This design was run with a modified .lib file in place of the original IHP SG13G2 PDK's. Gate delays, capacitances and power were changed (see the excerpt below), so these are not the results of the original IHP SG13G2. The PDK's .lef, .gds and wire RC files are unchanged.

File: src/rtl/lab4_fetch_pkg.sv
// Shared types and constants for the lab4 instruction fetch controller.
package lab4_fetch_pkg;

  localparam int PC_W   = 8;
  localparam int INSN_W = 16;

  localparam logic [INSN_W-1:0] DEFAULT_HALT_WORD = 16'h0001;

  typedef enum logic [1:0] {
    IDLE  = 2'd0,
    FETCH = 2'd1,
    HALT  = 2'd2
  } fetch_state_e;

endpackage

File: src/rtl/lab4_pc_next.sv
// Next-PC arithmetic: sequential +2 and taken-branch target, each with an
// out-of-range flag used by the optional PC bound check.
module lab4_pc_next
  import lab4_fetch_pkg::*;
(
  input  logic [PC_W-1:0] pc,
  input  logic [PC_W-1:0] ir_pc,
  input  logic [PC_W-1:0] br_off,
  output logic [PC_W-1:0] seq_pc,
  output logic            seq_ovf,
  output logic [PC_W-1:0] br_pc,
  output logic            br_ovf
);

  logic        [PC_W:0]   seq_sum;
  logic signed [PC_W+1:0] br_sum;

  always_comb begin
    seq_sum = {1'b0, pc} + 9'd2;
    // Word offset is sign-extended and doubled into a byte offset; the extra
    // headroom bits expose both underflow (negative) and overflow (>255).
    br_sum  = $signed({2'b00, ir_pc}) + 10'sd2 + $signed({br_off[PC_W-1], br_off, 1'b0});
    seq_pc  = seq_sum[PC_W-1:0];
    seq_ovf = seq_sum[PC_W];
    br_pc   = br_sum[PC_W-1:0];
    br_ovf  = br_sum[PC_W+1] | br_sum[PC_W];
  end

endmodule

File: src/rtl/lab4_fetch_ctrl.sv
// Instruction fetch controller: IDLE/FETCH/HALT sequencer with stall, taken
// branch redirect and halt detection. Define PC_BOUND_CHK_EN to fault on PC overflow.
module lab4_fetch_ctrl
  import lab4_fetch_pkg::*;
#(
  parameter logic [PC_W-1:0]   RESET_PC  = 8'h00,
  parameter logic [INSN_W-1:0] HALT_WORD = DEFAULT_HALT_WORD
) (
  input  logic              CLK,
  input  logic              RESET,
  input  logic              START,
  input  logic              STALL,
  input  logic              BR_TAKE,
  input  logic [PC_W-1:0]   BR_OFF,
  input  logic [INSN_W-1:0] IMEM_Q,
  output logic [PC_W-1:0]   IMEM_ADDR,
  output logic [INSN_W-1:0] IR,
  output logic              IR_VALID,
  output logic [PC_W-1:0]   IR_PC,
  output logic              HALTED,
  output logic              FAULT
);

`ifdef PC_BOUND_CHK_EN
  localparam logic BOUND_CHK = 1'b1;
`else
  localparam logic BOUND_CHK = 1'b0;
`endif

  fetch_state_e      state_q, state_d;
  logic [PC_W-1:0]   pc_q, pc_d;
  logic [INSN_W-1:0] ir_q, ir_d;
  logic [PC_W-1:0]   ir_pc_q, ir_pc_d;
  logic              ir_valid_q, ir_valid_d;
  logic              fault_q, fault_d;

  logic [PC_W-1:0]   seq_pc, br_pc;
  logic              seq_ovf, br_ovf;
  logic              bound_hit;

  lab4_pc_next u_pc_next (
    .pc      (pc_q),
    .ir_pc   (ir_pc_q),
    .br_off  (BR_OFF),
    .seq_pc  (seq_pc),
    .seq_ovf (seq_ovf),
    .br_pc   (br_pc),
    .br_ovf  (br_ovf)
  );

  always_comb begin
    state_d    = state_q;
    pc_d       = pc_q;
    ir_d       = ir_q;
    ir_pc_d    = ir_pc_q;
    ir_valid_d = ir_valid_q;
    fault_d    = fault_q;
    bound_hit  = 1'b0;
    unique case (state_q)
      IDLE: begin
        if (START) begin
          state_d = FETCH;
          pc_d    = RESET_PC;
        end
      end
      FETCH: begin
        if (!STALL) begin
          if (BR_TAKE && ir_valid_q) begin
            // Redirect wins over a halt word arriving in the same cycle.
            bound_hit  = BOUND_CHK & br_ovf;
            pc_d       = br_pc;
            ir_valid_d = 1'b0;
          end else begin
            bound_hit  = BOUND_CHK & seq_ovf;
            ir_d       = IMEM_Q;
            ir_pc_d    = pc_q;
            ir_valid_d = 1'b1;
            pc_d       = seq_pc;
            if (IMEM_Q == HALT_WORD) state_d = HALT;
          end
          if (bound_hit) begin
            state_d    = HALT;
            fault_d    = 1'b1;
            ir_valid_d = 1'b0;
            pc_d       = pc_q;
          end
        end
      end
      HALT: begin
        ir_valid_d = 1'b0;
        if (START) begin
          state_d = FETCH;
          pc_d    = RESET_PC;
          fault_d = 1'b0;
        end
      end
      default: state_d = IDLE;
    endcase
  end

  // NOTE: all state, including IR, is reset and updated with non-blocking
  // assignments so every _q samples the pre-edge _d set together.
  always_ff @(posedge CLK or negedge RESET) begin
    if (!RESET) begin
      state_q    <= IDLE;
      pc_q       <= RESET_PC;
      ir_q       <= '0;
      ir_pc_q    <= '0;
      ir_valid_q <= 1'b0;
      fault_q    <= 1'b0;
    end else begin
      state_q    <= state_d;
      pc_q       <= pc_d;
      ir_q       <= ir_d;
      ir_pc_q    <= ir_pc_d;
      ir_valid_q <= ir_valid_d;
      fault_q    <= fault_d;
    end
  end

  assign IMEM_ADDR = pc_q;
  assign IR        = ir_q;
  assign IR_PC     = ir_pc_q;
  assign IR_VALID  = ir_valid_q;
  assign HALTED    = (state_q == HALT);
  assign FAULT     = fault_q;

endmodule

File: config.mk
export PLATFORM = ihp-sg13g2
export DESIGN_NAME = lab4_fetch_ctrl
export DESIGN_NICKNAME = d
export VERILOG_FILES = /design/src/rtl/lab4_fetch_pkg.sv /design/src/rtl/lab4_pc_next.sv /design/src/rtl/lab4_fetch_ctrl.sv
export SDC_FILE = /design/constraint.sdc
export NUM_CORES = 1
export LEC_CHECK = 0
export BUFFER_PORTS_ARGS = -buffer_cell sg13g2_buf_2
export CAP_MARGIN = 5
export CORE_MARGIN = 20
export CORE_UTILIZATION = 36
export DETAILED_ROUTE_END_ITERATION = 10
export LIB_FILES = /design/modified/sg13g2_stdcell_typ_1p20V_25C.lib
export PLACE_DENSITY_LB_ADDON = 0.25
export SLEW_MARGIN = 20
export SYNTH_ARGS = -nofsm -noshare
export SYNTH_HDL_FRONTEND = slang
export SYNTH_SLANG_ARGS = --single-unit
File: constraint.sdc
create_clock -name CLK -period 1.3 [get_ports CLK]
set_input_delay 0 -clock CLK [delete_from_list [all_inputs] [get_ports CLK]]
set_output_delay 0 -clock CLK [all_outputs]
set_load 0.005 [all_outputs]
File: ihp-sg13g2_excerpts/config.mk
# From ihp-sg13g2/config.mk (excerpt)
# A value set with ?= is a default, which the design's own settings replace.
export DONT_USE_CELLS += \
sg13g2_lgcp_1 \
sg13g2_sighold \
sg13g2_slgcp_1 \
sg13g2_dfrbp_2
export CORE_MARGIN ?= 17.5
export PLACE_DENSITY ?= 0.65
export MIN_ROUTING_LAYER    ?= Metal2
export MAX_ROUTING_LAYER    ?= Metal5
File: ihp-sg13g2_excerpts/tech.lef
# From ihp-sg13g2/lef/sg13g2_tech.lef (excerpt)
LAYER Metal2
  TYPE ROUTING ;
  DIRECTION VERTICAL ;
  PITCH 0.48 ;
  WIDTH 0.20 ;
END Metal2
LAYER Metal3
  TYPE ROUTING ;
  DIRECTION HORIZONTAL ;
  PITCH 0.42 ;
  WIDTH 0.20 ;
END Metal3
LAYER Metal4
  TYPE ROUTING ;
  DIRECTION VERTICAL ;
  PITCH 0.48 ;
  WIDTH 0.20 ;
END Metal4
LAYER Metal5
  TYPE ROUTING ;
  DIRECTION HORIZONTAL ;
  PITCH 0.42 ;
  WIDTH 0.20 ;
END Metal5
# From ihp-sg13g2/lef/sg13g2_stdcell.lef (excerpt)
SITE CoreSite
  CLASS CORE ;
  SIZE 0.48 BY 3.78 ;
END CoreSite
File: ihp-sg13g2_excerpts/setRC.tcl
# From ihp-sg13g2/setRC.tcl (excerpt)
# Resistance in kohm and capacitance in pF, per um of wire. Final timing uses extracted values instead.
set_layer_rc -layer Metal2 -resistance 2.53519E-03 -capacitance 1.69121E-04
set_layer_rc -layer Metal3 -resistance 1.54329E-03 -capacitance 1.82832E-04
set_layer_rc -layer Metal4 -resistance 6.31424E-04 -capacitance 1.66454E-04
set_layer_rc -layer Metal5 -resistance 6.84051E-04 -capacitance 8.57431E-05
set_wire_rc -signal -resistance 2.07259E-03 -capacitance 1.73072E-04
set_wire_rc -clock -resistance 2.48603E-03 -capacitance 1.44812E-04
File: ihp-sg13g2_excerpts/modified/cells.lib
/* modified .lib: these are not the original PDK's values */
/* Excerpt of the modified library that the flow read. It holds, for a selection of cell families,
   the type with the most instances after synthesis of the first run. Some cells of the worst setup
   path after synthesis of the first run are included. Delay tables are given for some arcs of that
   path, cut to the rows and columns near its slews and loads. Where several tables fit an arc's
   edges, the slowest sets its delay; tables that set no delay on this path are left out. The other
   tables are samples, cut to their first index points. Everything else is left out. */
/* /design/modified/sg13g2_stdcell_typ_1p20V_25C.lib (modified) */
library (sg13g2_stdcell_typ_1p20V_25C) {
  delay_model : table_lookup;
  capacitive_load_unit (1,pf);
  leakage_power_unit : "1pW";
  time_unit : "1ns";
  voltage_unit : "1V";
  nom_voltage : 1.2;
  power_lut_template (POWER_7x7ds1) {
    variable_1 : input_transition_time;
    variable_2 : total_output_net_capacitance;
  }
  lu_table_template (TIMING_DELAY_7x7ds1) {
    variable_1 : input_net_transition;
    variable_2 : total_output_net_capacitance;
  }
  power_lut_template (passive_POWER_7x1ds1) {
    variable_1 : input_transition_time;
  }
  cell (sg13g2_a21oi_1) {
    area : 9.072;
    cell_leakage_power : 123.635;
    pin (Y) {
      direction : "output";
      function : "!((A1*A2)+B1)";
      timing () {
        related_pin : "A1";
        timing_sense : negative_unate;
        timing_type : combinational;
        cell_rise (TIMING_DELAY_7x7ds1) {
          index_1 ("0.0186, 0.0966");
          index_2 ("0.001, 0.0234, 0.039");
          values ( \
            "0.059576, 0.226953, 0.341295", \
            "0.0922627, 0.268176, 0.383056" \
          );
        }
      }
    }
    pin (A1) {
      direction : "input";
      capacitance : 0.00316462;
    }
    pin (A2) {
      direction : "input";
      capacitance : 0.00320196;
    }
    pin (B1) {
      direction : "input";
      capacitance : 0.0030222;
    }
  }
  cell (sg13g2_and2_1) {
    area : 9.072;
    cell_leakage_power : 105.96;
    pin (X) {
      direction : "output";
      function : "(A*B)";
    }
    pin (A) {
      direction : "input";
      capacitance : 0.00368671;
    }
    pin (B) {
      direction : "input";
      capacitance : 0.00367737;
    }
  }
  cell (sg13g2_and3_2) {
    area : 12.7008;
    pin (X) {
      direction : "output";
      function : "(A*B*C)";
      timing () {
        related_pin : "B";
        timing_sense : positive_unate;
        timing_type : combinational;
        cell_rise (TIMING_DELAY_7x7ds1) {
          index_1 ("0.0186, 0.0966, 0.174, 0.3294");
          index_2 ("0.001, 0.0468, 0.078");
          values ( \
            "0.170743, 0.296162, 0.359936", \
            "0.216553, 0.342533, 0.406633", \
            "0.253065, 0.38112, 0.445492", \
            "0.310204, 0.443267, 0.508088" \
          );
        }
      }
    }
    pin (A) {
      direction : "input";
      capacitance : 0.00370397;
    }
    pin (B) {
      direction : "input";
      capacitance : 0.00365974;
    }
    pin (C) {
      direction : "input";
      capacitance : 0.00366537;
    }
  }
  cell (sg13g2_and4_1) {
    area : 14.5152;
    pin (X) {
      direction : "output";
      function : "(A*B*C*D)";
      timing () {
        related_pin : "A";
        timing_sense : positive_unate;
        timing_type : combinational;
        cell_rise (TIMING_DELAY_7x7ds1) {
          index_1 ("0.0186, 0.0966, 0.174, 0.3294");
          index_2 ("0.001, 0.0234");
          values ( \
            "0.160434, 0.277276", \
            "0.202843, 0.320652", \
            "0.237479, 0.356582", \
            "0.289772, 0.411714" \
          );
        }
      }
    }
    pin (A) {
      direction : "input";
      capacitance : 0.00343617;
    }
    pin (B) {
      direction : "input";
      capacitance : 0.0036189;
    }
    pin (C) {
      direction : "input";
      capacitance : 0.00361223;
    }
    pin (D) {
      direction : "input";
      capacitance : 0.00362377;
    }
  }
  cell (sg13g2_buf_2) {
    area : 9.072;
    cell_leakage_power : 219.669;
    pin (X) {
      direction : "output";
      function : "A";
      timing () {
        related_pin : "A";
        timing_sense : positive_unate;
        timing_type : combinational;
        cell_rise (TIMING_DELAY_7x7ds1) {
          index_1 ("0.0186, 0.0966, 0.174");
          index_2 ("0.001, 0.0468, 0.078");
          values ( \
            "0.0560683, 0.126202, 0.169967", \
            "0.0935084, 0.164723, 0.20844", \
            "0.117733, 0.190429, 0.234213" \
          );
        }
      }
    }
    pin (A) {
      direction : "input";
      capacitance : 0.00280261;
    }
  }
  cell (sg13g2_dfrbpq_1) {
    area : 48.9888;
    cell_leakage_power : 469.675;
    pin (Q) {
      direction : "output";
      function : "IQ";
      timing () {
        related_pin : "CLK";
        timing_sense : non_unate;
        timing_type : rising_edge;
        cell_rise (TIMING_DELAY_7x7ds1) {
          index_1 ("0.0186, 0.0966");
          index_2 ("0.001, 0.0234, 0.039, 0.0648");
          values ( \
            "0.132865, 0.188323, 0.225141, 0.286231", \
            "0.164801, 0.220747, 0.257664, 0.318449" \
          );
        }
      }
    }
    pin (CLK) {
      direction : "input";
      capacitance : 0.00390525;
      internal_power () {
        rise_power (passive_POWER_7x1ds1) {
          index_1 ("0.0186, 0.0966, 0.174");
          values ( \
            "0.0086165, 0.00831519, 0.00833578" \
          );
        }
      }
    }
    pin (D) {
      direction : "input";
      capacitance : 0.00200166;
    }
    pin (RESET_B) {
      direction : "input";
      capacitance : 0.00717219;
    }
    ff (IQ,IQN) {
      clear : "RESET_B'";
      clocked_on : "CLK";
      next_state : "D";
    }
  }
  cell (sg13g2_inv_1) {
    area : 5.4432;
    cell_leakage_power : 73.7137;
    pin (Y) {
      direction : "output";
      function : "!(A)";
      timing () {
        related_pin : "A";
        timing_sense : negative_unate;
        timing_type : combinational;
        cell_rise (TIMING_DELAY_7x7ds1) {
          index_1 ("0.0186, 0.0966");
          index_2 ("0.001, 0.0234");
          values ( \
            "0.0285849, 0.118007", \
            "0.0553684, 0.177057" \
          );
        }
      }
    }
    pin (A) {
      direction : "input";
      capacitance : 0.00358431;
    }
  }
  cell (sg13g2_mux2_1) {
    area : 18.144;
    cell_leakage_power : 238.949;
    pin (X) {
      direction : "output";
      function : "(!S*A0)+(S*A1)";
      timing () {
        related_pin : "A0";
        timing_sense : positive_unate;
        timing_type : combinational;
        cell_rise (TIMING_DELAY_7x7ds1) {
          index_1 ("0.0186, 0.0966");
          index_2 ("0.001, 0.0234");
          values ( \
            "0.0777625, 0.147273", \
            "0.112718, 0.182556" \
          );
        }
      }
      internal_power () {
        related_pin : "S";
        rise_power (POWER_7x7ds1) {
          index_1 ("0.0186, 0.0966, 0.174");
          index_2 ("0.001, 0.0234");
          values ( \
            "0.00744295, 0.00775504", \
            "0.00736805, 0.00766432", \
            "0.00734247, 0.00758068" \
          );
        }
      }
    }
    pin (A0) {
      direction : "input";
      capacitance : 0.00272494;
    }
    pin (A1) {
      direction : "input";
      capacitance : 0.00282692;
    }
    pin (S) {
      direction : "input";
      capacitance : 0.0049493;
    }
  }
  cell (sg13g2_nand2_1) {
    area : 7.2576;
    cell_leakage_power : 68.2463;
    pin (Y) {
      direction : "output";
      function : "!(A*B)";
      timing () {
        related_pin : "B";
        timing_sense : negative_unate;
        timing_type : combinational;
        cell_fall (TIMING_DELAY_7x7ds1) {
          index_1 ("0.0966, 0.174");
          index_2 ("0.001, 0.0234");
          values ( \
            "0.0579036, 0.160108", \
            "0.0717521, 0.190468" \
          );
        }
      }
    }
    pin (A) {
      direction : "input";
      capacitance : 0.00360741;
    }
    pin (B) {
      direction : "input";
      capacitance : 0.00372265;
    }
  }
  cell (sg13g2_nor3_1) {
    area : 9.072;
    cell_leakage_power : 66.5589;
    pin (Y) {
      direction : "output";
      function : "!(A+B+C)";
      timing () {
        related_pin : "A";
        timing_sense : negative_unate;
        timing_type : combinational;
        cell_rise (TIMING_DELAY_7x7ds1) {
          index_1 ("0.0186, 0.0966, 0.174");
          index_2 ("0.001, 0.0234, 0.039");
          values ( \
            "0.0729283, 0.261822, 0.391535", \
            "0.097223, 0.287835, 0.417954", \
            "0.111977, 0.308449, 0.438772" \
          );
        }
      }
    }
    pin (A) {
      direction : "input";
      capacitance : 0.0030712;
    }
    pin (B) {
      direction : "input";
      capacitance : 0.00308271;
    }
    pin (C) {
      direction : "input";
      capacitance : 0.00295674;
    }
  }
  cell (sg13g2_o21ai_1) {
    area : 9.072;
    cell_leakage_power : 86.1152;
    pin (Y) {
      direction : "output";
      function : "!((A1+A2)*B1)";
      timing () {
        related_pin : "A2";
        timing_sense : negative_unate;
        timing_type : combinational;
        cell_rise (TIMING_DELAY_7x7ds1) {
          index_1 ("0.0186, 0.0966, 0.174");
          index_2 ("0.001, 0.0234");
          values ( \
            "0.0777835, 0.287764", \
            "0.116904, 0.335149", \
            "0.144361, 0.381437" \
          );
        }
      }
      timing () {
        related_pin : "B1";
        timing_sense : negative_unate;
        timing_type : combinational;
        when : "(!A1 * A2)";
        cell_rise (TIMING_DELAY_7x7ds1) {
          index_1 ("0.0186, 0.0966");
          index_2 ("0.001, 0.0234");
          values ( \
            "0.034861, 0.138138", \
            "0.0664894, 0.19585" \
          );
        }
      }
      internal_power () {
        related_pin : "B1";
        rise_power (POWER_7x7ds1) {
          index_1 ("0.0186, 0.0966, 0.174");
          index_2 ("0.001, 0.0234, 0.039");
          values ( \
            "0.00132913, 0.00173218, 0.0017262", \
            "0.00120876, 0.00154695, 0.00157753", \
            "0.00132513, 0.00143342, 0.00154043" \
          );
        }
      }
    }
    pin (A1) {
      direction : "input";
      capacitance : 0.00333783;
    }
    pin (A2) {
      direction : "input";
      capacitance : 0.00330719;
    }
    pin (B1) {
      direction : "input";
      capacitance : 0.00317753;
    }
  }
  cell (sg13g2_or2_1) {
    area : 9.072;
    cell_leakage_power : 63.1923;
    pin (X) {
      direction : "output";
      function : "(A+B)";
      timing () {
        related_pin : "A";
        timing_sense : positive_unate;
        timing_type : combinational;
        cell_rise (TIMING_DELAY_7x7ds1) {
          index_1 ("0.0186, 0.0966");
          index_2 ("0.001, 0.0234");
          values ( \
            "0.0501664, 0.108883", \
            "0.0832421, 0.142425" \
          );
        }
      }
    }
    pin (A) {
      direction : "input";
      capacitance : 0.002765;
    }
    pin (B) {
      direction : "input";
      capacitance : 0.00257277;
    }
  }
  cell (sg13g2_xnor2_1) {
    area : 14.5152;
    cell_leakage_power : 173.343;
    pin (Y) {
      direction : "output";
      function : "!(A^B)";
      timing () {
        related_pin : "A";
        timing_sense : non_unate;
        timing_type : combinational;
        cell_rise (TIMING_DELAY_7x7ds1) {
          index_1 ("0.0186, 0.0966");
          index_2 ("0.001, 0.0234");
          values ( \
            "0.0739787, 0.253524", \
            "0.111435, 0.297273" \
          );
        }
      }
    }
    pin (A) {
      direction : "input";
      capacitance : 0.00607153;
    }
    pin (B) {
      direction : "input";
      capacitance : 0.00549537;
    }
  }
}
Results with the modified .lib:
== Word level (Yosys, flattened, before mapping) ==
Index checks and enable logic that the tools add are counted.

* Register bits: 36
* Latch bits: 0
* Bits in writable memories: 0
* Bits in read-only memories: 0
* Input port bits: 29
* Output and inout port bits: 35
* Word-level logic and storage cells: 52
* Memories kept: 0

* Add/subtract/negate cells: 3
* Multipliers: 0
* Divide/modulo/power cells: 0
* Order comparisons: 0
* Equality and inequality tests: 10
* Shifts and indexed selects: 0
* Multiplexer cells: 21
* Bitwise gates (word level): 2
* Reduce and logical (&&, ||, !) cells: 10

{| class="wikitable"
|+ Operators by type and width
! operator !! number
|-
| two-way mux 8 bit || 4
|-
| adder 8 x 2 -> 8 bit (second input constant) || 2
|-
| == test 16 x 1 -> 1 bit (second input constant) || 1
|-
| one-hot mux 8 bit (2 select lines) || 1
|-
| AND reduction 4 bit || 3
|-
| two-way mux 2 bit || 5
|-
| adder 8 bit || 1
|-
| two-way mux 1 bit || 8
|-
| != test 2 bit (second input constant) || 4
|-
| != test 3 bit (second input constant) || 2
|-
| one-hot mux 1 bit (2 select lines) || 2
|-
| one-hot mux 2 bit (2 select lines) || 1
|-
| nonzero test 2 bit || 2
|-
| AND reduction 3 bit || 1
|-
| == test 2 x 1 -> 1 bit (second input constant) || 1
|-
| == test 2 bit (second input constant) || 1
|-
| zero test 2 bit || 1
|-
| != test 2 x 1 -> 1 bit (second input constant) || 1
|-
| NOT 1 bit || 2
|-
| AND reduction 2 bit || 1
|-
| OR reduction 2 bit || 1
|-
| logical AND 1 bit || 1
|}

== Depth between registers and ports, before layout ==
Gate-level depths: netlist of the first run.

* Word-level depth: 6
* Gate-level depth with buffers: 7
* Depth with buffers taken out: 6

== By module ==
A second synthesis of the first run with hierarchy kept.

* Cell total of the unflattened synthesis: 221
* Area total of the unflattened synthesis: 3839.2 um^2

{| class="wikitable"
|+ By module, submodules not included
! module !! times used !! cells an instance !! area each (um^2) !! sequential area each (um^2)
|-
| lab4_fetch_ctrl || 1 || 124 || 2828.6 || 1763.6
|-
| lab4_pc_next || 1 || 97 || 1010.5 || 0.0
|}

== Worst setup path after synthesis of the first run ==
No wires, ideal clock.

* Path type: register -> register
* Start point: register pc_q[1], in the netlist IMEM_ADDR[1]
* End point: register pc_q[7], in the netlist IMEM_ADDR[7]
* Setup time: 0.107 ns
* Arrival time: 1.102 ns
* Data required time: 1.193 ns
* Setup slack: 0.091 ns
* Cell stages (with the launch flop): 7
* Path buffers: 0
* Period minus slack after synthesis: 1.209 ns
* Cell sequence: dfrbpq_1 > and3_2 > nand4_1 > o21ai_1 > nand2_1 > o21ai_1 > and4_1

* Word-level cells in the longest chain between the ends: 5

{| class="wikitable"
|+ RTL lines
! what !! RTL line !! text
|-
| start, declared || lab4_fetch_ctrl.sv:31 || <nowiki>logic [PC_W-1:0] pc_q, pc_d;</nowiki>
|-
| start signal, assigned || lab4_fetch_ctrl.sv:113 || <nowiki>pc_q <= pc_d;</nowiki>
|-
| adder 8 x 2 -> 8 bit || lab4_pc_next.sv:19 || <nowiki>seq_sum = {1'b0, pc} + 9'd2;</nowiki>
|-
| two-way mux 8 bit || lab4_fetch_ctrl.sv:68 || <nowiki>if (BR_TAKE && ir_valid_q) begin</nowiki>
|-
| two-way mux 8 bit || lab4_fetch_ctrl.sv:81 || <nowiki>if (bound_hit) begin</nowiki>
|-
| two-way mux 8 bit || lab4_fetch_ctrl.sv:67 || <nowiki>if (!STALL) begin</nowiki>
|-
| one-hot mux 8 bit (2 select lines) || lab4_fetch_ctrl.sv:59 || <nowiki>unique case (state_q)</nowiki>
|}

Every way passes these cells. The select of a mux whose other input is x is not followed.
A chain may end at the register's enable or synchronous reset.

== Worst setup path after layout of the first run ==
* Start point: register ir_pc_q[1], in the netlist IR_PC[1]
* End point: register pc_q[7], in the netlist IMEM_ADDR[7]

* Word-level cells in the longest chain between the ends: 6

{| class="wikitable"
|+ RTL lines
! what !! RTL line !! text
|-
| start, declared || lab4_fetch_ctrl.sv:33 || <nowiki>logic [PC_W-1:0] ir_pc_q, ir_pc_d;</nowiki>
|-
| start signal, assigned || lab4_fetch_ctrl.sv:115 || <nowiki>ir_pc_q <= ir_pc_d;</nowiki>
|-
| adder 8 x 2 -> 8 bit || lab4_pc_next.sv:22 || <nowiki>br_sum = $signed({2'b00, ir_pc}) + 10'sd2 + $signed({br_off[PC_W-1], br_off, 1'b0});</nowiki>
|-
| adder 8 bit || lab4_pc_next.sv:22 ||
|-
| two-way mux 8 bit || lab4_fetch_ctrl.sv:68 ||
|-
| two-way mux 8 bit || lab4_fetch_ctrl.sv:81 ||
|-
| two-way mux 8 bit || lab4_fetch_ctrl.sv:67 ||
|-
| one-hot mux 8 bit (2 select lines) || lab4_fetch_ctrl.sv:59 ||
|}

Every way passes these cells. The select of a mux whose other input is x is not followed.

== The excerpt's cells in the synthesized netlist of the first run ==
{| class="wikitable"
|+ Instances and area
! cell type !! number !! area of all instances (um^2)
|-
| dfrbpq_1 || 36 || 1763.6
|-
| mux2_1 || 22 || 399.2
|-
| o21ai_1 || 22 || 199.6
|-
| nand2_1 || 19 || 137.9
|-
| inv_1 || 12 || 65.3
|-
| xnor2_1 || 8 || 116.1
|-
| nor3_1 || 8 || 72.6
|-
| a21oi_1 || 7 || 63.5
|-
| or2_1 || 4 || 36.3
|-
| and2_1 || 3 || 27.2
|-
| buf_2 || 3 || 27.2
|-
| and4_1 || 1 || 14.5
|-
| and3_2 || 1 || 12.7
|-
| types not in the excerpt (18) || 43 || 451.6
|-
| total || 189 || 3387.3
|}

== Cell delays on the worst setup path before layout of the first run ==
No wires, ideal clock.

* Path type: register -> register
* Launch clock arrival: 0.0000 ns

{| class="wikitable"
|+ Arc by arc
! cell type !! arc !! transitions !! input transition (ns) !! fanout !! output load (pF) !! arc delay (ns)
|-
| dfrbpq_1 || CLK to Q || rise to rise || 0.0000 || 8 || 0.0294 || 0.1948
|-
| and3_2 || B to X || rise to rise || 0.1081 || 5 || 0.0184 || 0.2699
|-
| nand4_1 || D to Y || rise to fall || 0.0902 || 2 || 0.0063 || 0.1448
|-
| o21ai_1 || A2 to Y || fall to rise || 0.1130 || 1 || 0.0039 || 0.1512
|-
| nand2_1 || B to Y || rise to fall || 0.1171 || 1 || 0.0031 || 0.0715
|-
| o21ai_1 || B1 to Y || fall to rise || 0.0471 || 1 || 0.0034 || 0.0586
|-
| and4_1 || A to X || rise to rise || 0.1034 || 1 || 0.0020 || 0.2111
|}

* Arrival time: 1.1019 ns
* Data required time: 1.1932 ns
* Setup slack: 0.0913 ns

Results with the modified .lib:
==> flow_metrics.tcl, run 1 <==
set metrics [dict create \
    r2r_cells 6 \
    min_period_ns 1.23 \
    hold_class "input pin to async pin" \
    drive_above_1_share_pct 27.5 \
    synthCells 189 \
    drc 0 \
    ys.flop_type "dfrbpq_1" \
    totalWireLength_um 7530 \
    die-width_um 137 \
    yosysSeqAreaShare_pct 52.1 \
    gp_congestion 0.507 \
    irDropWorstVdd_mv 15.2 \
    die_area_um2 18800 \
    clock-sinks 36 \
    crit_buf_inv 0 \
    finalSetupViolCount 0 \
    crit_type "flop to flop" \
    avgSynthCellArea_um2 17.9 \
    rsz0062_at_grt "true" \
    cp_slowest_cell "a221oi_1" \
    ys_seq_elements 36 \
    crit_arrival_ns 1.35 \
    rows 24 \
    path_delay_family "simple AND/OR/NAND/NOR gates" \
    num_io_pins 64 \
    start_util_pct 38.7 \
    finalCritPeriodShare_pct 94.5 \
    r2r_slack_ns 0.07 \
    wl_metal4_um 67 \
    wl_metal2_um 4300 \
    worst_path_most_repeated_cell "o21ai_1" \
    final_util_pct 52.2 \
    drv_fanout 0 \
    syn_to_final_growth_pct 34.9 \
    worstReg2RegEnd "IMEM_ADDR[7]$_DFFE_PN0P_" \
    initialDrtViolationCount 76 \
    grt_pass1_vias 1765 \
    wire_per_inst_um 24.9 \
    grt_pass1_wl_um 11600 \
    rr_startpoint "IR_PC[1]$_DFFE_PN0P_" \
    core-area_um2 8750 \
    htree_levels 3 \
    netlist_area_um2 3390 \
    mostFrequentLayoutCell "buf_2" \
    tns_ns 0 \
    cp_slowest_stage_delay_ns 0.26 \
    p_leak_nw 195 \
    gr-total-overflow 0 \
    end_kind "flop" \
    yosysWarnings 1 \
    antenna_cells 0 \
    synthDistinctLibCells 31 \
    cp_max_fo 3 \
    portBuffers 62 \
    cts_buffers 9 \
    status "completed" \
    die_y_um 137 \
    antenna_found_initial 0 \
    cp.required_ns 1.43 \
    ant_nets 0 \
    placed_area_um2 4100 \
    n_tap_cell 0 \
    root_buffer "buf_4" \
    tightest_slew_ns 0.309 \
    cap_violations 0 \
    postCtsSetupRepairBufs 0 \
    place_hpwl_um 5830 \
    grt_max_degree 9 \
    via_per_inst 5.63 \
    cts.clk_slew.worst_paths_ns 0.05 \
    hold_violations 0 \
    clock_path_buffers 2 \
    clkLatencyLatePin_ns 0.23 \
    mostFrequentLayoutCells "buf_2 (63), dfrbpq_1 (34), buf_1 (24)" \
    path_cells "o21ai_1 > and2_1 > a221oi_1 > nor2_1 > o21ai_1 > and4_1" \
    fmax_mhz 814 \
    p_per_area_nw_per_um2 823 \
    relSlewSlack_pct 87.7 \
    fin_worst_skew_ns 0.00363 \
    vias 1700 \
    nNetsFinal 329 \
    syn_nets 218 \
    crit_path_start_kind "flop" \
    drv_slew 0 \
    wl_metal3_um 3150 \
    track_usage_pct 5.61 \
    drtPass1Iterations 4 \
    final_area_um2 4570 \
    cts_tree "built" \
]
## worst max-delay path by stage
stage	cells after the start	to	slack [ns]	start
floorplan	6	IMEM_ADDR[7]$_DFFE_PN0P_	0.09	IMEM_ADDR[1]$_DFFE_PN0P_
global placement	6	IMEM_ADDR[7]$_DFFE_PN0P_	0.07	IR_PC[1]$_DFFE_PN0P_
detailed placement	6	IMEM_ADDR[7]$_DFFE_PN0P_	0.01	IR_PC[1]$_DFFE_PN0P_
CTS	6	IMEM_ADDR[7]$_DFFE_PN0P_	0.01	IR_PC[1]$_DFFE_PN0P_
global route	6	IMEM_ADDR[7]$_DFFE_PN0P_	-0.05	IR_PC[1]$_DFFE_PN0P_
finish	6	IMEM_ADDR[7]$_DFFE_PN0P_	0.07	IR_PC[1]$_DFFE_PN0P_
## routing by layer
layer	track usage [%]	vias to the layer above	share of wire, %
Metal3	8.39	26	42
Metal4	0	2	0.89
Metal2	14.8	761	57
Metal1	-	911	-
Metal5	0	-	0.093
## cells in the mapped netlist (2+ instances only)
| master | number | area share [%] |
|---|---|---|
| nor2_1 | 7 | 1.5 |
| nand2b_1 | 4 | 1.1 |
| mux2_1 | 22 | 12 |
| o21ai_1 | 22 | 5.9 |
| a22oi_1 | 4 | 1.3 |
| buf_2 | 3 | 0.80 |
| xor2_1 | 2 | 0.86 |
| a21oi_1 | 7 | 1.9 |
| nand3b_1 | 2 | 0.75 |
| nand4_1 | 2 | 0.64 |
| nor3_1 | 8 | 2.1 |
| inv_1 | 12 | 1.9 |
| nand2_1 | 19 | 4.1 |
| or2_1 | 4 | 1.1 |
| and2_1 | 3 | 0.80 |
| xnor2_1 | 8 | 3.4 |
| nand3_1 | 8 | 2.1 |
| a21o_1 | 2 | 0.75 |
| dfrbpq_1 | 36 | 52 |
| a221oi_1 | 2 | 0.86 |
| nor4_1 | 2 | 0.64 |
## state kept, by name (all words and copies together), names as in the netlist
register	cells
IR	16
IR_PC	8
IR_VALID	1
state_q	2
IMEM_ADDR	8
FAULT	1
## per-stage QoR
step                hold slack, ns  power [mW]  setup WS (ns)  instances
floorplan                   0.0799        2.59         0.0913        189
global placement             0.186        3.18         0.0655        272
detailed placement           0.192        3.20         0.0143        272
CTS                        0.00719        3.81         0.0138        302
global route               0.00440        4.03        -0.0453        302
finish                     0.00754        3.76         0.0713        302
## report_power, final
| group | total (mW) | internal [mW] | switching, mW |
|---|---|---|---|
| logic | 1.29 | 0.570 | 0.724 |
| clock network | 0.572 | 0.262 | 0.309 |
| registers | 1.90 | 1.69 | 0.207 |
| total | 3.76 | 2.52 | 1.24 |
## what timing repair did
action,CTS,global route
resized for setup,0,2
setup endpoints to repair,0,3
hold buffers,17,0
hold endpoints to repair,18,0
## cell type report
type / count / area, um^2
sequential: 36 / 1770
clock buffer: 13 / 189
timing repair buffer: 104 / 1020
fill: 513 / 4180
inverter: 13 / 83.5
multi-input combinational: 136 / 1510
## kinds of logic after synthesis
logic type                count (synthesis)  synth area share, %
buffers and inverters                    17                 3.48
and+or+nand+nor                          67                 17.7
AOI/OAI and AO/OA                        37                 10.7
xor gates and xnor gates                 10                 4.29
muxes                                    22                 11.8
DFF                                      36                 52.1
## worst reg2reg max path, stage delays in order (launching register included)
cell and delay (ns):
dfrbpq_2 0.17, o21ai_1 0.10, and2_1 0.15, a221oi_1 0.26, nor2_1 0.11, o21ai_1 0.08
and4_1 0.26
Note: power is estimated with default switching activity, not from simulation.
==> inputs of run 2 (changes only) <==
==> constraint.sdc (replaced) <==
create_clock -name CLK -period 1.4 [get_ports CLK]
set_input_delay 0 -clock CLK [delete_from_list [all_inputs] [get_ports CLK]]
set_output_delay 0 -clock CLK [all_outputs]
set_load 0.005 [all_outputs]
Results with the modified .lib:
==> flow_metrics.tcl, run 2 (same netlist as run 1, synthesis figures left out) <==
set metrics [dict create \
    status "completed" \
    path_delay_family "simple AND/OR/NAND/NOR gates" \
    cp_slowest_stage_delay_ns 0.27 \
    drive_above_1_share_pct 27.3 \
    cp.required_ns 1.52 \
    grt_pass1_wl_um 11500 \
    fmax_mhz 766 \
    path_cells "and3_2 > nand4_1 > o21ai_1 > nand2_1 > o21ai_1 > and4_1" \
    syn_to_final_growth_pct 34.0 \
    portBuffers 62 \
    ctsResizeCount 0 \
    rsz0062_at_grt "false" \
    finalSetupViolCount 0 \
    wire_per_inst_um 25.1 \
    relSlewSlack_pct 87.3 \
    largest_reg_flops 16 \
    tightest_slew_ns 0.318 \
    die-width_um 137 \
    totalWireLength_um 7460 \
    cts_tree "built" \
    via_per_inst 5.54 \
    multi_input_area_um2 1510 \
    hold_violations 0 \
    nNetsFinal 324 \
    crit_arrival_ns 1.43 \
    clkLatencyLatePin_ns 0.23 \
    postCtsSetupRepairBufs 0 \
    cp_slowest_cell "and3_2" \
    cp_max_fo 5 \
    swShare_pct 32.9 \
    min_period_ns 1.31 \
    seqPwrFrac_pct 51.1 \
    cap_violations 0 \
    p_leak_nw 197 \
    cts_buffers 9 \
    core-area_um2 8750 \
    rows 24 \
    p_comb_share_pct 33.4 \
    holdBufCountCts 18 \
    vias 1645 \
    root_buffer "buf_4" \
    die_y_um 137 \
    fillerInstances 508 \
    ff_latch_area_um2 1760 \
    mostFrequentLayoutCells "buf_2 (63), dfrbpq_1 (36), o21ai_1 (22), mux2_1 (22), nand2_1 (19)" \
    crit_buf_inv 0 \
    hold_class "input pin to flop" \
    antenna_found_initial 0 \
    tns_ns 0 \
    crit_type "flop to flop" \
    fin_worst_skew_ns 0.00580 \
    end_kind "flop" \
    post-place-cells 266 \
    gp_congestion 0.511 \
    fin_cells 297 \
    finalCritPeriodShare_pct 93.2 \
    mostFrequentLayoutCell "buf_2" \
    drv_fanout 0 \
    worst_path_most_repeated_cell "o21ai_1" \
    drtPass1Iterations 4 \
    crit_path_start_kind "flop" \
    num_io_pins 64 \
    place_hpwl_um 5790 \
    grt_max_degree 9 \
    track_usage_pct 5.55 \
    clock-sinks 36 \
    netSwitchingPower_mw 1.14 \
    irDropWorstVdd_mv 6.76 \
    n_tap_cell 0 \
    gr-total-overflow 0 \
    final_area_um2 4540 \
    die_area_um2 18800 \
    placed_area_um2 4060 \
    start_util_pct 38.7 \
    antenna_cells 0 \
    drv_slew 0 \
    p_per_area_nw_per_um2 765 \
    internal_power_mw 2.33 \
    drc 0 \
    cts.clk_slew.worst_paths_ns 0.05 \
    htree_levels 3 \
    ant_nets 0 \
    initialDrtViolationCount 64 \
    pwr-share-clk_pct 15.5 \
    clock_path_buffers 2 \
    grt_pass1_vias 1731 \
]
-- run 2: changes by cell type in the layout (fill, tap and decap cells not counted), sizes merged --
| cell | delta |
|---|---|
| dlygate4sd3 | +1 |
| buf | -6 |
-- run 2: path summary, 6_finish.rpt --
kind / to / slack (ns) / from / cells past startpoint
min in group asynchronous: IR[7]$_DFFE_PN0P_ / 0.35 / RESET / 2
worst max-delay path: IMEM_ADDR[7]$_DFFE_PN0P_ / 0.09 / IMEM_ADDR[3]$_DFFE_PN0P_ / 6
worst min register to register: FAULT$_DFFE_PN0P_ / 0.27 / FAULT$_DFFE_PN0P_ / 2
worst min-delay path: IMEM_ADDR[3]$_DFFE_PN0P_ / 0.1 / STALL / 4
max in group asynchronous: IR_PC[1]$_DFFE_PN0P_ / 0.62 / RESET / 4
worst max register to register: IMEM_ADDR[7]$_DFFE_PN0P_ / 0.09 / IMEM_ADDR[3]$_DFFE_PN0P_ / 6
-- run 2: layout make-up --
type,count,share of cell area (%)
sequential,36,38.9
multi-input combinational,136,33.2
clock buffer,13,4.16
timing repair buffer,99,22.0
inverter,13,1.84
-- run 2: metal layers --
layer   wire length (um)  track usage [%]
Metal3              3040             7.90
Metal5                 0                0
Metal2              4320             15.2
Metal4                94                0
-- run 2: through the flow --
step | setup WS [ns] | power [mW] | utilization (%) | hold slack, ns
after floorplan | 0.191 | 2.41 | - | 0.0799
after global placement | 0.117 | 2.93 | 46.3 | 0.184
after detailed placement | 0.0836 | 2.95 | 46.3 | 0.192
after CTS | 0.0868 | 3.52 | 51.8 | 0.0902
after global routing | 0.00533 | 3.73 | 51.8 | 0.0913
final | 0.0949 | 3.47 | 51.8 | 0.0997
-- run 2: power by group through the flow --
stage | Sequential [mW] | Combinational (mW) | Clock (mW)
final | 1.77 | 1.16 | 0.539
after floorplan | 1.78 | 0.625 | 0
after global placement | 1.78 | 1.15 | 0
after CTS | 1.78 | 1.19 | 0.557
after detailed placement | 1.79 | 1.16 | 0
after global routing | 1.82 | 1.31 | 0.595
-- run 2: worst register-to-register path, stage delays in order, from the launching register on --
cell      delay [ns]
dfrbpq_1        0.20
and3_2          0.27
nand4_1         0.17
o21ai_1         0.17
nand2_1         0.08
o21ai_1         0.08
and4_1          0.23
==> inputs of run 3 (changes only) <==
--- a/config.mk
+++ b/config.mk
@@ -5,10 +5,12 @@
 export SDC_FILE = /design/constraint.sdc
 export NUM_CORES = 1
 export LEC_CHECK = 0
+export ABC_AREA = 1
 export BUFFER_PORTS_ARGS = -buffer_cell sg13g2_buf_2
 export CAP_MARGIN = 5
 export CORE_MARGIN = 20
 export CORE_UTILIZATION = 36
+export CTS_CLUSTER_SIZE = 7
 export DETAILED_ROUTE_END_ITERATION = 10
 export LIB_FILES = /design/modified/sg13g2_stdcell_typ_1p20V_25C.lib
 export PLACE_DENSITY_LB_ADDON = 0.25
Results with the modified .lib:
==> flow_metrics.tcl, run 3 <==
set metrics [dict create \
    status "completed" \
    cp-startpoint "IMEM_ADDR[1]$_DFFE_PN0P_" \
    core-area_um2 9160 \
    yosysWarnings 1 \
    crit_arrival_ns 1.36 \
    gr-total-overflow 0 \
    p_comb_share_pct 35.5 \
    cap_violations 0 \
    pwr-share-clk_pct 15.0 \
    fillerInstances 548 \
    holdBufCountCts 17 \
    antenna_cells 0 \
    fin_worst_skew_ns 0.0109 \
    top_usage_layer "Metal2" \
    setup_ws_ns 0.176 \
    clkLatencyLatePin_ns 0.24 \
    hold_violations 0 \
    min_period_ns 1.22 \
    drtPass1Iterations 4 \
    finalSetupViolCount 0 \
    grt_pass1_wl_um 11200 \
    clock-sinks 36 \
    min_path_cells 4 \
    die_y_um 137 \
    synth_top_area_share_pct 51.6 \
    clock_path_buffers 2 \
    gp_congestion 0.526 \
    hold_class "input pin to flop" \
    swShare_pct 34.7 \
    gr-usage-metal2_pct 15.0 \
    root_buffer "buf_4" \
    end_kind "flop" \
    cp_max_fo 4 \
    initialDrtViolationCount 60 \
    die_area_um2 18900 \
    r2r_cells 11 \
    nNetsFinal 337 \
    synthCells 205 \
    rr_startpoint "IMEM_ADDR[1]$_DFFE_PN0P_" \
    largest_reg_flops 16 \
    num_io_pins 64 \
    die-width_um 137 \
    crit_path_start_kind "flop" \
    fmax_mhz 817 \
    portBuffers 62 \
    seqPwrFrac_pct 49.6 \
    min_from "STALL" \
    via_per_inst 5.39 \
    mostFrequentLayoutCells "buf_2 (62), dfrbpq_1 (36), nand2_1 (25)" \
    finalCritPeriodShare_pct 87.4 \
    n_tap_cell 0 \
    grt_util_metal4_pct 0 \
    internal_power_mw 2.36 \
    place_hpwl_um 5670 \
    ys.flop_type "dfrbpq_1" \
    vias 1671 \
    p_leak_nw 212 \
    drive_above_1_share_pct 32.9 \
    totalWireLength_um 7450 \
    tightest_slew_ns 0.302 \
    final_util_pct 49.4 \
    cts.clk_slew.worst_paths_ns 0.05 \
    antenna_found_initial 0 \
    mostFrequentLayoutCell "buf_2" \
    grt_pass1_vias 1709 \
    drc 0 \
    ctsResizeCount 0 \
    syn_to_final_growth_pct 32.4 \
    synthDistinctLibCells 26 \
    r2r_slack_ns 0.18 \
    p_per_area_nw_per_um2 799 \
    yosys-top-cells-area "dfrbpq_1 (52%), mux2_1 (8.5%), nand2_1 (5.3%)" \
    rsz0062_at_grt "false" \
    relSlewSlack_pct 88.0 \
    postCtsSetupRepairBufs 0 \
    avgSynthCellArea_um2 16.7 \
    yosysSeqAreaShare_pct 51.6 \
    netSwitchingPower_mw 1.25 \
    cts_tree "built" \
    rows 25 \
    drv_fanout 0 \
    netlist_top_cells_count "dfrbpq_1 (36), nand2_1 (25), inv_1 (20)" \
    metal3_usage_pct 7.70 \
    yosysTopAreaCell "dfrbpq_1" \
    drv_slew 0 \
    syn_nets 234 \
    netlist_area_um2 3420 \
    synth.most_common_cell "dfrbpq_1" \
    start_util_pct 37.3 \
    cp.required_ns 1.53 \
    tns_ns 0 \
    ant_nets 0 \
    crit_type "flop to flop" \
    wire_per_inst_um 24.0 \
    pre_cts_slack_ns 0.190 \
    irDropWorstVdd_mv 6.40 \
    htree_levels 3 \
    grt_max_degree 9 \
    ys_seq_elements 36 \
    track_usage_pct 5.45 \
    cts_buffers 9 \
]
==> run 3: logic make-up (layout without fill, tap and decap cells) <==
group                  Yosys count  in the layout  share of synthesized area [%]
buffers and inverters           32            137                           6.58
XOR/XNOR                         8              8                           3.40
flip-flops                      36             36                           51.6
AO/OA/AOI/OAI                   29             29                           8.28
AND/OR/NAND/NOR                 84             84                           21.7
multiplexers                    16             16                           8.49
==> run 3: layout make-up <==
cell class | instances | area (um^2) | share of cell area (%)
Sequential cell | 36 | 1760 | 39.0
Multi-Input combinational cell | 137 | 1430 | 31.6
Clock buffer | 13 | 189 | 4.17
Inverter | 27 | 163 | 3.61
Timing Repair Buffer | 97 | 980 | 21.7
==> run 3: worst paths after layout <==
kind,to
setup / recovery,IMEM_ADDR[7]$_DFFE_PN0P_
max in group asynchronous,IR[13]$_DFFE_PN0P_
hold reg to reg,FAULT$_DFFE_PN0P_
setup reg to reg,IMEM_ADDR[7]$_DFFE_PN0P_
min in group asynchronous,IMEM_ADDR[2]$_DFFE_PN0P_
hold / removal,state_q[1]$_DFFE_PN0P_
==> run 3: layer usage <==
metal	routed length, um	up-vias	share of wire (%)
Metal3	3000	18	40
Metal2	4330	750	58
Metal1	-	903	-
Metal4	119	0	1.6
Metal5	0	-	0
==> run 3: metrics by stage <==
step / power, mW / instances / hold WS (ns) / area [um^2]
3_5_place_dp: 3.08 / 279 / 0.190 / 4040
2_1_floorplan: 2.55 / 205 / 0.0825 / 3420
4_1_cts: 3.66 / 309 / 0.00117 / 4510
6_report: 3.62 / 310 / 0.133 / 4530
5_1_grt: 3.88 / 310 / 0.141 / 4530
3_3_place_gp: 3.06 / 279 / 0.186 / 4040
==> run 3: power groups by stage <==
stage	sequential (mW)	combinational [mW]	clock, mW
floorplan	1.78	0.766	0
global placement	1.81	1.25	0
detailed placement	1.81	1.27	0
CTS	1.80	1.31	0.556
global route	1.83	1.44	0.602
finish	1.79	1.28	0.542
==> run 3: worst max-delay path, cell delays in order, from the launching register on <==
cell      delay, ns
dfrbpq_1       0.18
inv_2          0.08
nor2_2         0.06
inv_2          0.07
nor2_2         0.08
nand2_1        0.09
nor2_2         0.08
nand2_1        0.09
xor2_1         0.18
a21oi_2        0.12
nand2_1        0.07
nand2_1        0.03
